**src/rtl/alu_ctrl_pkg.sv**
```systemverilog
// Shared definitions for the ALU sharing controller: FSM state encoding,
// ALU function codes and the divide-by-zero trap predicate.
package alu_ctrl_pkg;

    // FSM state encoding (kept as plain constants for legacy tool flows)
    localparam logic [1:0] ST_IDLE  = 2'd0;
    localparam logic [1:0] ST_ISSUE = 2'd1;
    localparam logic [1:0] ST_WAIT  = 2'd2;
    localparam logic [1:0] ST_RESP  = 2'd3;

    // ALU function codes
    localparam logic [3:0] FUNC_ADD = 4'd0;
    localparam logic [3:0] FUNC_SUB = 4'd1;
    localparam logic [3:0] FUNC_MUL = 4'd2;
    localparam logic [3:0] FUNC_DIV = 4'd3;
    localparam logic [3:0] FUNC_AND = 4'd4;
    localparam logic [3:0] FUNC_OR  = 4'd5;

    // A division with a zero divisor is answered locally and never reaches the ALU.
    function automatic logic is_div_by_zero(input logic [3:0] func, input logic b_is_zero);
        return (func == FUNC_DIV) && b_is_zero;
    endfunction

endpackage

```
**src/rtl/rr_arbiter.sv**
```systemverilog
// Combinational round-robin arbiter: grants the first asserted request found
// searching upward from ptr, wrapping at NUM_REQ.
module rr_arbiter
    import alu_ctrl_pkg::*;
#(
    parameter  int NUM_REQ = 2,
    localparam int IW      = $clog2(NUM_REQ)
) (
    input  logic [NUM_REQ-1:0] req,
    input  logic [IW-1:0]      ptr,
    output logic [NUM_REQ-1:0] grant,
    output logic [IW-1:0]      grant_idx
);

    int   idx;
    logic found;

    // Scan from ptr with wrap-around; the first hit wins.
    always_comb begin
        // NOTE: every output gets a default before the loop so no path can infer a latch.
        grant     = '0;
        grant_idx = '0;
        found     = 1'b0;
        idx       = 0;
        for (int k = 0; k < NUM_REQ; k++) begin
            idx = int'(ptr) + k;
            if (idx >= NUM_REQ) idx = idx - NUM_REQ;
            if (!found && req[IW'(idx)]) begin
                found              = 1'b1;
                grant[IW'(idx)]    = 1'b1;
                grant_idx          = IW'(idx);
            end
        end
    end

endmodule

```
**src/rtl/alu_arbiter.sv**
```systemverilog
// Shares one ALU between NUM_REQ requesters: accepts one operation at a time,
// pulses the ALU enable for one cycle, waits (with timeout) for the result and
// returns it to the granted requester. Divide-by-zero is trapped locally.
module alu_arbiter
    import alu_ctrl_pkg::*;
#(
    parameter int DATA_WIDTH = 8,
    parameter int NUM_REQ    = 2,
    parameter int TIMEOUT    = 15
) (
    input  logic                      clk,
    input  logic                      reset,
    input  logic [NUM_REQ-1:0]        req_valid,
    input  logic [NUM_REQ*DATA_WIDTH-1:0] req_A,
    input  logic [NUM_REQ*DATA_WIDTH-1:0] req_B,
    input  logic [NUM_REQ*4-1:0]      req_func,
    output logic [NUM_REQ-1:0]        req_ready,
    output logic [NUM_REQ-1:0]        rsp_valid,
    output logic [2*DATA_WIDTH-1:0]   rsp_result,
    output logic                      rsp_error,
    output logic                      alu_enable,
    output logic [DATA_WIDTH-1:0]     alu_A,
    output logic [DATA_WIDTH-1:0]     alu_B,
    output logic [3:0]                alu_function,
    input  logic                      alu_result_valid,
    input  logic [2*DATA_WIDTH-1:0]   alu_result,
    output logic                      busy
);

    localparam int IW = $clog2(NUM_REQ);
    localparam int TW = $clog2(TIMEOUT);

    logic [1:0]              state;
    logic [IW-1:0]           ptr;
    logic [TW-1:0]           tcnt;
    logic [IW-1:0]           grant_q;
    logic [DATA_WIDTH-1:0]   a_q;
    logic [DATA_WIDTH-1:0]   b_q;
    logic [3:0]              func_q;
    logic [2*DATA_WIDTH-1:0] result_q;
    logic                    error_q;

    logic [NUM_REQ-1:0]      arb_grant;
    logic [IW-1:0]           arb_idx;
    logic [DATA_WIDTH-1:0]   sel_a;
    logic [DATA_WIDTH-1:0]   sel_b;
    logic [3:0]              sel_func;
    logic                    accept;

    rr_arbiter #(.NUM_REQ(NUM_REQ)) u_arb (
        .req       (req_valid),
        .ptr       (ptr),
        .grant     (arb_grant),
        .grant_idx (arb_idx)
    );

    // Ready is offered only in IDLE and never while reset is held.
    always_comb begin
        req_ready = (state == ST_IDLE && !reset) ? arb_grant : '0;
        accept    = |req_ready;
    end

    // Pick the granted requester's operands out of the packed buses.
    always_comb begin
        sel_a    = '0;
        sel_b    = '0;
        sel_func = '0;
        for (int i = 0; i < NUM_REQ; i++) begin
            if (arb_idx == IW'(i)) begin
                sel_a    = req_A[i*DATA_WIDTH +: DATA_WIDTH];
                sel_b    = req_B[i*DATA_WIDTH +: DATA_WIDTH];
                sel_func = req_func[i*4 +: 4];
            end
        end
    end

    // Controller FSM with operand/result latches, round-robin pointer and timeout counter.
    always_ff @(posedge clk or posedge reset) begin
        if (reset) begin
            state    <= ST_IDLE;
            ptr      <= '0;
            tcnt     <= '0;
            grant_q  <= '0;
            a_q      <= '0;
            b_q      <= '0;
            func_q   <= '0;
            result_q <= '0;
            error_q  <= 1'b0;
        end else begin
            // NOTE: non-blocking assignments so every register updates from pre-edge values.
            case (state)
                ST_IDLE: begin
                    if (accept) begin
                        a_q     <= sel_a;
                        b_q     <= sel_b;
                        func_q  <= sel_func;
                        grant_q <= arb_idx;
                        if (is_div_by_zero(sel_func, sel_b == '0)) begin
                            result_q <= '0;
                            error_q  <= 1'b1;
                            state    <= ST_RESP;
                        end else begin
                            state    <= ST_ISSUE;
                        end
                    end
                end
                ST_ISSUE: begin
                    // A result_valid seen here belongs to nothing we issued.
                    tcnt  <= '0;
                    state <= ST_WAIT;
                end
                ST_WAIT: begin
                    // A valid arriving on the final cycle still wins over the timeout.
                    if (alu_result_valid) begin
                        result_q <= alu_result;
                        error_q  <= 1'b0;
                        state    <= ST_RESP;
                    end else if (tcnt == TW'(TIMEOUT - 1)) begin
                        result_q <= '0;
                        error_q  <= 1'b1;
                        state    <= ST_RESP;
                    end else begin
                        tcnt <= tcnt + TW'(1);
                    end
                end
                ST_RESP: begin
                    ptr   <= (grant_q == IW'(NUM_REQ - 1)) ? '0 : grant_q + IW'(1);
                    state <= ST_IDLE;
                end
                default: state <= ST_IDLE;
            endcase
        end
    end

    // ALU drive and response outputs decoded from the current state.
    always_comb begin
        alu_enable   = (state == ST_ISSUE);
        alu_A        = a_q;
        alu_B        = b_q;
        alu_function = func_q;
        busy         = (state != ST_IDLE);
        rsp_valid    = '0;
        rsp_result   = '0;
        rsp_error    = 1'b0;
        if (state == ST_RESP) begin
            rsp_valid[grant_q] = 1'b1;
            rsp_result         = result_q;
            rsp_error          = error_q;
        end
    end

endmodule
```
**config.mk**
```make
export PLATFORM = asap7
export DESIGN_NAME = alu_arbiter
export DESIGN_NICKNAME = d
export VERILOG_FILES = /design/src/rtl/alu_ctrl_pkg.sv /design/src/rtl/rr_arbiter.sv /design/src/rtl/alu_arbiter.sv
export SDC_FILE = /design/constraint.sdc
export NUM_CORES = 1
export LEC_CHECK = 0
export BUFFER_PORTS_ARGS = -buffer_cell BUFx4_ASAP7_75t_R
export CAP_MARGIN = 10
export CORE_ASPECT_RATIO = 0.7
export CORE_MARGIN = 3
export CORE_UTILIZATION = 51
export CORNER = TC
export DETAILED_ROUTE_END_ITERATION = 8
export PLACE_DENSITY = 0.82
export SKIP_CTS_REPAIR_TIMING = 1
export SYNTH_ARGS = -nofsm -noshare
export SYNTH_HDL_FRONTEND = slang
export SYNTH_HIERARCHICAL = 1
export SYNTH_MINIMUM_KEEP_SIZE = 0
export SYNTH_SLANG_ARGS = --single-unit
```
**constraint.sdc**
```tcl
# times in ps, capacitances in fF
create_clock -name clk -period 326 [get_ports clk]
set_input_delay 48.9 -clock clk [delete_from_list [all_inputs] [get_ports clk]]
set_output_delay 48.9 -clock clk [all_outputs]
set_load 0.5 [all_outputs]
```
==> results of run 1 <==
## cells in the final DEF (no fill, tap or decap), types with 2 or more instances in the layout
master	n
AND2x2	3
BUFx4	101
BUFx2	6
AND4x1	3
OR5x1	5
AO22x1	7
INVx2	3
BUFx3	5
AO21x1	4
AO22x2	10
OA21x2	2
INVx1	65
NAND2x1	24
AND3x1	3
OR2x2	2
OR4x1	3
NOR2x1	23
AOI21x1	22
TIEHIx1	45
DFFASRHQNx1	45
OA211x2	21
## metal layers
layer	GRT usage	vias up	share of wire
M6	0	0	0
M7	0	-	0
M4	0.05634	70	0.20
M3	0.09655	214	0.39
M2	0.1027	1505	0.30
M5	0.03577	0	0.11
M1	-	1097	-
## power by group
| part | internal [mW] | switching (mW) | total, mW | leakage, nW |
|---|---|---|---|---|
| clock | 0.0302 | 0.0531 | 0.0833 | 0.725 |
| sequential | 0.277 | 0.0700 | 0.347 | 8.12 |
| combinational | 0.204 | 0.162 | 0.367 | 29.0 |
## path summary, 6_finish.rpt
kind	start	slack, ps	depth (start not counted)	end
worst max-delay path	ptr$_DFFE_PP0P_	9	7	result_q[9]$_DFFE_PP0P_
worst min-delay path	alu_result[11]	12	2	result_q[11]$_DFFE_PP0P_
worst max register to register	ptr$_DFFE_PP0P_	9	7	result_q[9]$_DFFE_PP0P_
worst min register to register	alu_function[2]$_DFFE_PP0P_	55	1	alu_function[2]$_DFFE_PP0P_
max in group asynchronous	reset	245	2	alu_B[1]$_DFFE_PP0P_
min in group asynchronous	reset	44	2	alu_A[4]$_DFFE_PP0P_
## area by class of cell
| type | count | area [µm²] | area share |
|---|---|---|---|
| Clock inverter | 1 | 0.07290 | 0.001462 |
| Inverter | 68 | 3.018 | 0.06053 |
| Tap cell | 50 | 1.458 | 0.02924 |
| Multi-Input combinational cell | 138 | 14.89 | 0.2985 |
| Timing Repair Buffer | 106 | 10.75 | 0.2155 |
| Clock buffer | 7 | 0.6124 | 0.01228 |
| Tie cell | 46 | 2.012 | 0.04035 |
| Sequential cell | 45 | 17.06 | 0.3421 |
## worst max-delay path: stages, from the launching register on
cell	delay (ps)
DFFASRHQNx1	70
INVx1	20
AND2x2	35
INVx2	15
OR5x1	38
AO222x2	46
AO22x2	46
AO22x2	39
## through the flow
| stage | util | worst slack [ps] |
|---|---|---|
| global placement | 0.7267 | 17.68 |
| CTS | 0.7369 | -17.19 |
| finish | 0.7395 | 8.718 |
| global route | 0.7395 | -1.552 |
| floorplan | - | 26.75 |
| detailed placement | 0.7267 | 13.55 |
## sequential cells by signal (all words and copies together), names as in the netlist
signal	cells
result_q	16
ptr	1
error_q	1
grant_q	1
alu_A	8
alu_B	8
tcnt	4
alu_function	4
state	2
## logic make-up after synthesis
family,synth area share
buf+inv,0.1119
compound gates,0.2339
simple gates,0.1775
flops,0.4743
other cells,0.002432
==> impl_results.md, run 1 <==
* Run status: complete, no violations
* Final min period at 317.3 ps
* Net count, final at roughly 470
* Syn. warnings at 33
* Synth Cell Area at between 30 and 40 µm²
* Synth area leaders: DFFASRHQNx1 47%, INVx1 8.0%, AOI21x1 7.1%
* Layout cell share with drive strength beyond 1 at 0.3869
* Gr ovfl total at 0
* Largest net degree at the start of global routing at between 40 and 50
* Via density at roughly 6.3
* Maximum VDD drop at 6026 µV
* Wire length per cell at approximately 2.2 µm
* Chip width at roughly 16 µm
* Power Dens Cells at 15970 nW/µm²
* Clock transition at the registers of the reported paths at 42 ps
* Gr usage total at 0.05827
* M4 WL at 204 µm
* Max-Cap Viols at 0
* Most frequent cell after synthesis: INVx1
* # port buffers at 101
* Area Growth Syn to Fin at 38.63%
* Placer congestion estimate at between 0.5 and 0.6
* Setup Skew at 6.235 ps
* Top FF cell, synth: DFFASRHQNx1
* Commonest cells post-synth: 66 x INVx1, 45 x DFFASRHQNx1, 24 x NAND2x1
* Initial Util at 0.5334
* Sink Count at 45
* Leakage power at 37.81 nW
* Dpl hpwl at 856.3 µm
* CP arrival at 372 ps
* Filler instances at 381
* Final setup fails at 0
* Hold Crit Class: in -> reg
* Design area at 49.86 µm²
* ANT cells at 0
* Initial DRC count at 57
* CTS tree: done
* Final slew viol count at 0
* Synth top area share at 0.4743
* Worst-Skew Late Latency at 56 ps
* Fin cells at 461
* Worst-case headroom to the max-slew limit at 0.3930
* First-pass GRT wire length at 1515 µm
* Hold Worst Slack at 12.28 ps
* I/O pins at 104
* Cts bufs inserted at 5
* M3 WL at just under 400 µm
* Core ar. at ~67 µm²
* #FFs+latches synth at 45
* Via count at 2886
* Root Driver: BUFx2
* Worst Setup End Kind: register
* Residual DRC at 0
* # H-tree levels at 2
* Dpl cells at about 450
* Biggest area consumer among synthesized cells: DFFASRHQNx1
* Max clock buf depth at 2
* CP required at roughly 380 ps
* Antenna Violating Nets Remaining at 0
* Final Power at 0.7964 mW
* Final period utilization at 0.9733
* Die area at 208.9 µm²
* Vias in the first global route at between 2000 and 3000
* Asr flop ratio synth at 1.000
* Syn_area_per_cell at 0.1352 µm²
* Synth unique cells at 26
* Worst slew pin tran at 194.2 ps
* CP Launch Type: register
* Final Hold Vio Count at 0
* Site row count at 25
* M2 WL at 307 µm
* Routed WL at 1019 µm
* CP Max Fanout at 17
* Total placed instance area at 49.00 µm²
* Maximum clock rate at 3152 MHz
* CP Class: reg -> reg
* Synth Instances at 266
* Total negative slack at 0 ps
* Height of the die at roughly 13 µm
* First-pass iteration count of the detailed router at 4
* Seq/Total Area, Yosys at 0.4743
(Power assumes the default switching activity.)
==> run 2: changes to the inputs <==
--- a/config.mk
+++ b/config.mk
@@ -11,3 +11,3 @@
 export CORE_MARGIN = 3
-export CORE_UTILIZATION = 51
+export CORE_UTILIZATION = 50
 export CORNER = TC
@@ -18,4 +18,2 @@
 export SYNTH_HDL_FRONTEND = slang
-export SYNTH_HIERARCHICAL = 1
-export SYNTH_MINIMUM_KEEP_SIZE = 0
 export SYNTH_SLANG_ARGS = --single-unit
==> constraint.sdc (replaced) <==
# times in ps, capacitances in fF
create_clock -name clk -period 326 [get_ports clk]
set_input_delay 16.3 -clock clk [delete_from_list [all_inputs] [get_ports clk]]
set_output_delay 16.3 -clock clk [all_outputs]
set_load 0.5 [all_outputs]
==> run 2 against run 1 <==
Global-route usage is 0.36 points lower. Critical path depth is 1 lower. First-iteration DRC count is 23% lower. Sequential share of layout area grew 0.66 points. Hold slack worse by 0.91 ps. Via count rose by 4.8%. Largest cell class unchanged. Critical endpoint is now req_ready[0]. Clock-buffer cell count did not move. Register-to-register slack improved by 35 ps. Non-clock buffer count up 29. Synthesized cell count is 11% lower. Largest power group unchanged. Total power fell by 1.5%. Final area is 1.9% lower.
==> impl_results.md, run 2 <==
* Final min period at 308.5 ps (-8.804 ps)
* Synth Cell Area at 33.53 µm² (-6.8%)
* Chip width at 15.79 µm (-1.6%)
* Die area at 202.9 µm² (-2.9%)
* R2r setup slk at 44 ps (+35 ps)
* Worst r2r path cells at 5 (-2)
* # H-tree levels at 2 (unchanged)
* Synth Instances at 237 (-11%)
* Adder-cell share of the synthesized area at 0 (unchanged)
* Seq/Total Area, Yosys at 0.5087 (+0.03444)
* Layout cell share with drive strength beyond 1 at 0.4852 (+0.09836)
* First-pass iteration count of the detailed router at 4 (unchanged)
* Residual DRC at 0 (unchanged)
* Fin util at 0.7766 (+0.03716)
* Most frequent cells in the layout: 93 x BUFx4, 45 x INVx1, 45 x DFFASRHQNx1, 45 x TIEHIx1, 38 x BUFx2
* Multi-input logic area at 12.93 µm² (-13%)
* Core ar. at 62.99 µm² (-6.6%)
* Maximum VDD drop at 5035 µV (-16%)
* Initial Util at 0.5324 (-0.0009995)
* Total negative slack at 0 ps (unchanged)
* Gr usage total at 0.05471 (-0.003554)
* CTS tree: done
* Commonest cells post-synth: 48 x INVx1, 45 x DFFASRHQNx1, 25 x OA21x2
* Worst Path Buf+Inv at 4 (+2)
* Run status: complete, no violations
* Clock transition at the registers of the reported paths at 38 ps (-4 ps)
* Most flops, register: result_q
* Routed WL at 984 µm (-3.4%)
* Asr flop ratio synth at 1.000 (unchanged)
* Final WS setup at 17.52 ps (+8.804 ps)
* Final setup fails at 0 (unchanged)
* Worst-case headroom to the max-slew limit at 0.3780 (-0.01497)
* CP Launch Type: register
* CP Max Fanout at 13 (-4)
* I/O pins at 104 (unchanged)
* CP Depth at 6 (-1)
* Placer congestion estimate at 0.5538 (+0.60%)
* Max reg flops at 16 (unchanged)
* Crit. Startpoint: state[1]$_DFFE_PP0P_
* Cts bufs inserted at 5 (unchanged)
* Critical path's slowest cell: DFFASRHQNx1
* ANT cells at 0 (unchanged)
* Crit path to: req_ready[0]
* Setup Skew at 5.345 ps (-0.8901 ps)
* Simple-gate share of the synthesized area at 0.2209 (+0.04333)
* Final period utilization at 0.9463 (-0.02701)
* CP Class: reg -> out
* CP required at 310 ps (-71 ps)
* Filler instances at 330 (-13%)
* Final slew viol count at 0 (unchanged)
* Max clock buf depth at 2 (unchanged)
* Top FF cell, synth: DFFASRHQNx1
* Via density at 6.663 (+6.4%)
* Worst slew pin tran at 199.0 ps (+4.791 ps)
* Worst r2r src: ptr$_DFFE_PP0P_
* Worst-Skew Late Latency at 55 ps (about the same)
* Hold Worst Slack at 11.37 ps (-0.9114 ps)
* Most frequent cell after synthesis: INVx1
* # port buffers at 93 (-7.9%)
* Synth unique cells at 23 (-12%)
* Largest net degree at the start of global routing at 46 (unchanged)
* Main combinational cell family by area after synthesis: simple AND/OR/NAND/NOR gates
* Gr ovfl total at 0 (unchanged)
* Site row count at 24 (-4.0%)
* Initial DRC count at 44 (-23%)
* Antenna Violating Nets Remaining at 0 (unchanged)
* Final Hold Vio Count at 0 (unchanged)
* Unrepaired setup endpoints after global routing: false
* Height of the die at 12.85 µm (-1.3%)
* Syn_area_per_cell at 0.1415 µm² (+4.6%)
* Critical-path cell list: AND2x2, INVx1, OR4x1, INVx2, BUFx6f, BUFx4
* Sink Count at 45 (unchanged)
* Biggest area consumer among synthesized cells: DFFASRHQNx1
* Largest delay share family, worst path: buffers and inverters
* Commonest non-fill, non-tap cell in the layout: BUFx4
* First-pass GRT wire length at 1404 µm (-7.3%)
* Fin cells at 454 (-1.5%)
* Root Driver: BUFx2
* CP max stage delay at 73 ps (+4 ps)
* Max-Cap Viols at 0 (unchanged)
* Vias in the first global route at 2619 (-6.6%)
* Syn. warnings at 1 (-97%)
* Worst r2r dst: result_q[14]$_DFFE_PP0P_
* Power Dens Cells at 16040 nW/µm² (+0.42%)
* #FFs+latches synth at 45 (unchanged)
* Dpl hpwl at 765.3 µm (-11%)
* XOR/XNOR share of the synthesized area at 0 (unchanged)
* Maximum clock rate at 3242 MHz (+2.9%)
* Via count at 3025 (+4.8%)
* Hold Crit Class: in -> reg
* Pre-CTS setup slack at 38.78 ps (+25.23 ps)
* Dpl cells at 413 (-8.6%)
* Worst Setup End Kind: primary output
* Synth top area share at 0.5087 (+0.03444)
* Area Growth Syn to Fin at 45.87%
* FF/Latch Area at 17.06 µm² (unchanged)
* Leakage power at 37.64 nW (-0.47%)
* Synth area leaders: DFFASRHQNx1 51%, OR5x1 8.0%, OA21x2 7.6%
* Compound-cell area share of the yosys netlist at 0.1648 (-0.06910)
* Wire length per cell at 2.167 µm (-1.9%)
* Net count, final at 467 (-0.85%)
* CP arrival at 292 ps (-80 ps)
[run 2: worst min path at each step]
| stage | endpoint | cells past startpoint | start |
|---|---|---|---|
| 2_1_floorplan | result_q[0]$_DFFE_PP0P_ | 1 | alu_result[0] |
| 6_report | tcnt[2]$_DFFE_PP0P_ | 4 | alu_result_valid |
| 4_1_cts | result_q[4]$_DFFE_PP0P_ | 2 | alu_result[4] |
| 5_1_grt | state[1]$_DFFE_PP0P_ | 4 | req_func[2] |
| 3_3_place_gp | result_q[3]$_DFFE_PP0P_ | 2 | alu_result[3] |
| 3_5_place_dp | result_q[0]$_DFFE_PP0P_ | 2 | alu_result[0] |
[run 2: final cells by class]
| cell class | count | area share |
|---|---|---|
| Clock buffer | 7 | 0.01252 |
| Tie cell | 46 | 0.04113 |
| Multi-Input combinational cell | 125 | 0.2644 |
| Sequential cell | 45 | 0.3487 |
| Timing Repair Buffer | 135 | 0.2608 |
| Tap cell | 48 | 0.02861 |
| Inverter | 48 | 0.04382 |
[run 2: logic make-up (layout without fill, tap and decap cells)]
| family | count (synthesis) | after routing |
|---|---|---|
| other | 2 | 46 |
| buffers and inverters | 65 | 190 |
| AOI/OAI and AO/OA | 50 | 50 |
| DFF | 45 | 45 |
| and+or+nand+nor | 75 | 75 |
[run 2: metrics by stage]
| stage | power [mW] | instance area [µm²] |
|---|---|---|
| after floorplan | 0.5540 | 35.46 |
| after global placement | 0.6995 | 45.77 |
| after detailed placement | 0.7040 | 45.77 |
| after CTS | 0.7782 | 46.38 |
| after global routing | 0.8187 | 48.92 |
| final | 0.7845 | 48.92 |
[run 2: worst min-delay path: cells and delay by family]
family	cells	cell delay [ps]
AOI/OAI and AO/OA	2	26
and+or+nand+nor	1	22
buffers and inverters	1	21
[run 2: power breakdown]
part	internal (mW)	total (mW)	switching, mW
Clock	0.0290	0.0778	0.0488
Combinational	0.227	0.402	0.175
Sequential	0.270	0.305	0.0348
Total	0.526	0.785	0.258
[run 2: per-layer routing]
| layer | global-route usage | up-vias | wire [µm] |
|---|---|---|---|
| M1 | - | 1114 | - |
| M2 | 0.1065 | 1592 | 321 |
| M3 | 0.09311 | 233 | 396 |
| M4 | 0.03972 | 82 | 146 |
| M5 | 0.03263 | 4 | 119 |
| M6 | 0 | 0 | 0 |
| M7 | 0 | - | 0 |
==> run 3: changes to the inputs <==
CELL_PAD_IN_SITES_DETAIL_PLACEMENT = 0   (was default)
CELL_PAD_IN_SITES_GLOBAL_PLACEMENT = 1   (was default)
CORE_UTILIZATION = 38   (was 50)
PLACE_DENSITY = default   (was 0.82)
PLACE_DENSITY_LB_ADDON = 0.1   (was default)
==> run 3 against run 2 <==
Cell count is 1.5% higher. Sequential share of layout area shrank 0.17 points. Global-route usage down 0.69 points. Non-clock buffer count is 2 lower. Sequential power about the same. Core utilization is 20 points lower. Via count is 2.3% lower. Final area increased by 0.48%. Clock power up 23%. Critical path depth unchanged.
==> impl_results.md, run 3 (synthesized netlist as in run 2, its figures left out) <==
* ANT cells at 0 (unchanged)
* CP Max Fanout at 16 (+3)
* CP arrival at 296 ps (+4 ps)
* Largest net degree at the start of global routing at 46 (unchanged)
* CP required at 310 ps (about the same)
* Max-Cap Viols at 0 (unchanged)
* Layout cell share with drive strength beyond 1 at 0.4815 (-0.003740)
* Unrepaired setup endpoints after global routing: false
* Maximum clock rate at 3197 MHz (-1.4%)
* Initial Util at 0.3968 (-0.1356)
* Most flops, register: result_q
* Via count at 2955 (-2.3%)
* Leakage power at 37.70 nW (+0.17%)
* Most frequent cells in the layout: 98 x BUFx4, 46 x INVx1, 45 x DFFASRHQNx1, 45 x TIEHIx1, 31 x BUFx2
* Placer congestion estimate at 0.5524 (-0.25%)
* Height of the die at 13.86 µm (+7.8%)
* Antenna Violating Nets Remaining at 0 (unchanged)
* Filler instances at 483 (+46%)
* Via density at 6.410 (-3.8%)
* Sink Count at 45 (unchanged)
* WHS Path Cells at 3 (-1)
* Gr usage total at 0.04779 (-0.006924)
* Die area at 238.7 µm² (+18%)
* Wire length per cell at 2.163 µm (-0.22%)
* R2r setup slk at 43 ps (about the same)
* Final period utilization at 0.9595 (+0.01322)
* First-pass GRT wire length at 1447 µm (+3.1%)
* Root Driver: BUFx4
* Multi-input logic area at 12.93 µm² (unchanged)
* Worst-Skew Late Latency at 58 ps (+3 ps)
* Maximum VDD drop at 6162 µV (+22%)
* Hold Worst Slack at 2.165 ps (-9.206 ps)
* Total placed instance area at 45.77 µm² (unchanged)
* Power Dens Cells at 16260 nW/µm² (+1.4%)
* Design area at 49.15 µm² (+0.48%)
* Worst slew pin tran at 201.2 ps (+2.153 ps)
* First-pass iteration count of the detailed router at 4 (unchanged)
* Final WS setup at 13.21 ps (-4.309 ps)
* Worst r2r path cells at 5 (unchanged)
* Clock transition at the registers of the reported paths at 26 ps (-11 ps)
* Hold Crit Class: in -> reg
* Area Growth Syn to Fin at 46.57%
* Total negative slack at 0 ps (unchanged)
* I/O pins at 104 (unchanged)
* Net count, final at 465 (-0.43%)
* Max reg flops at 16 (unchanged)
* Setup Skew at 3.821 ps (-1.524 ps)
* Core ar. at 84.51 µm² (+34%)
* Max clock buf depth at 2 (unchanged)
* Initial DRC count at 72 (+64%)
* Pre-CTS setup slack at 37.46 ps (-1.323 ps)
* Commonest non-fill, non-tap cell in the layout: BUFx4
* Routed WL at 997 µm (+1.3%)
* # port buffers at 93 (unchanged)
* # H-tree levels at 2 (unchanged)
* Run status: complete, no violations
* Dpl hpwl at 776 µm (+1.4%)
* CP Class: reg -> out
* Worst Setup End Kind: primary output
* CP Launch Type: register
* Vias in the first global route at 2549 (-2.7%)
* FF/Latch Area at 17.06 µm² (unchanged)
* Final setup fails at 0 (unchanged)
* Cts bufs inserted at 5 (unchanged)
* Residual DRC at 0 (unchanged)
* Site row count at 28 (+17%)
* Gr ovfl total at 0 (unchanged)
* Worst-case headroom to the max-slew limit at 0.3713 (-0.006729)
* Final Hold Vio Count at 0 (unchanged)
* Chip width at 17.23 µm (+9.1%)
* Final slew viol count at 0 (unchanged)
* CTS tree: done
* Final min period at 312.8 ps (+4.309 ps)
[run 3: cell count changes in the layout (fill, tap and decap cells not counted)]
cell and delta:
INVx2 -1, BUFx6f -1, BUFx4 +5, INVx3 +1, BUFx2 -7, INVx1 +1
INVx4 +1
[run 3: layout make-up]
cell class                 instances  area share
tie                               46     0.04094
sequential                        45      0.3471
inverter                          48     0.04331
clock buffer                       6     0.01394
tap                               56     0.03322
timing repair buffer             133      0.2551
clock inverter                     2    0.003263
multi-input combinational        125      0.2631
[run 3: per-layer routing]
metal / track usage / wire length (µm) / vias to the layer above
M1: - / - / 1111
M2: 0.1006 / 366 / 1549
M3: 0.07361 / 376 / 215
M4: 0.02804 / 124 / 80
M5: 0.03667 / 129 / 0
M6: 0 / 0 / 0
M7: 0 / 0 / -
[run 3: final timing paths]
kind                                           from                     endpoint
worst max-delay path                ptr$_DFFE_PP0P_                 req_ready[0]
worst min-delay path                  alu_result[6]      result_q[6]$_DFFE_PP0P_
worst max register to register  tcnt[1]$_DFFE_PP0P_      result_q[6]$_DFFE_PP0P_
worst min register to register  grant_q$_DFFE_PP0P_          grant_q$_DFFE_PP0P_
max in group asynchronous                     reset         alu_B[7]$_DFFE_PP0P_
min in group asynchronous                     reset  alu_function[1]$_DFFE_PP0P_
[run 3: worst max-delay path, cell delays in order, from the launching register on]
cell and delay [ps]:
DFFASRHQNx1 72, INVx2 24, BUFx3 36, OR4x1 38, INVx1 13, BUFx3 26, BUFx4 27
[run 3: per-stage QoR]
stage | power (mW) | std cells | utilization
final | 0.7993 | 461 | 0.5816
after detailed placement | 0.7020 | 419 | 0.5416
after CTS | 0.7955 | 427 | 0.5516
after global routing | 0.8372 | 461 | 0.5816
after global placement | 0.6993 | 419 | 0.5416
after floorplan | 0.5540 | 281 | -
[run 3: power by group]
group,internal [mW],switching [mW],total (mW)
clock network,0.0409,0.0551,0.0960
registers,0.271,0.0338,0.305
logic,0.224,0.174,0.399
total,0.536,0.263,0.799
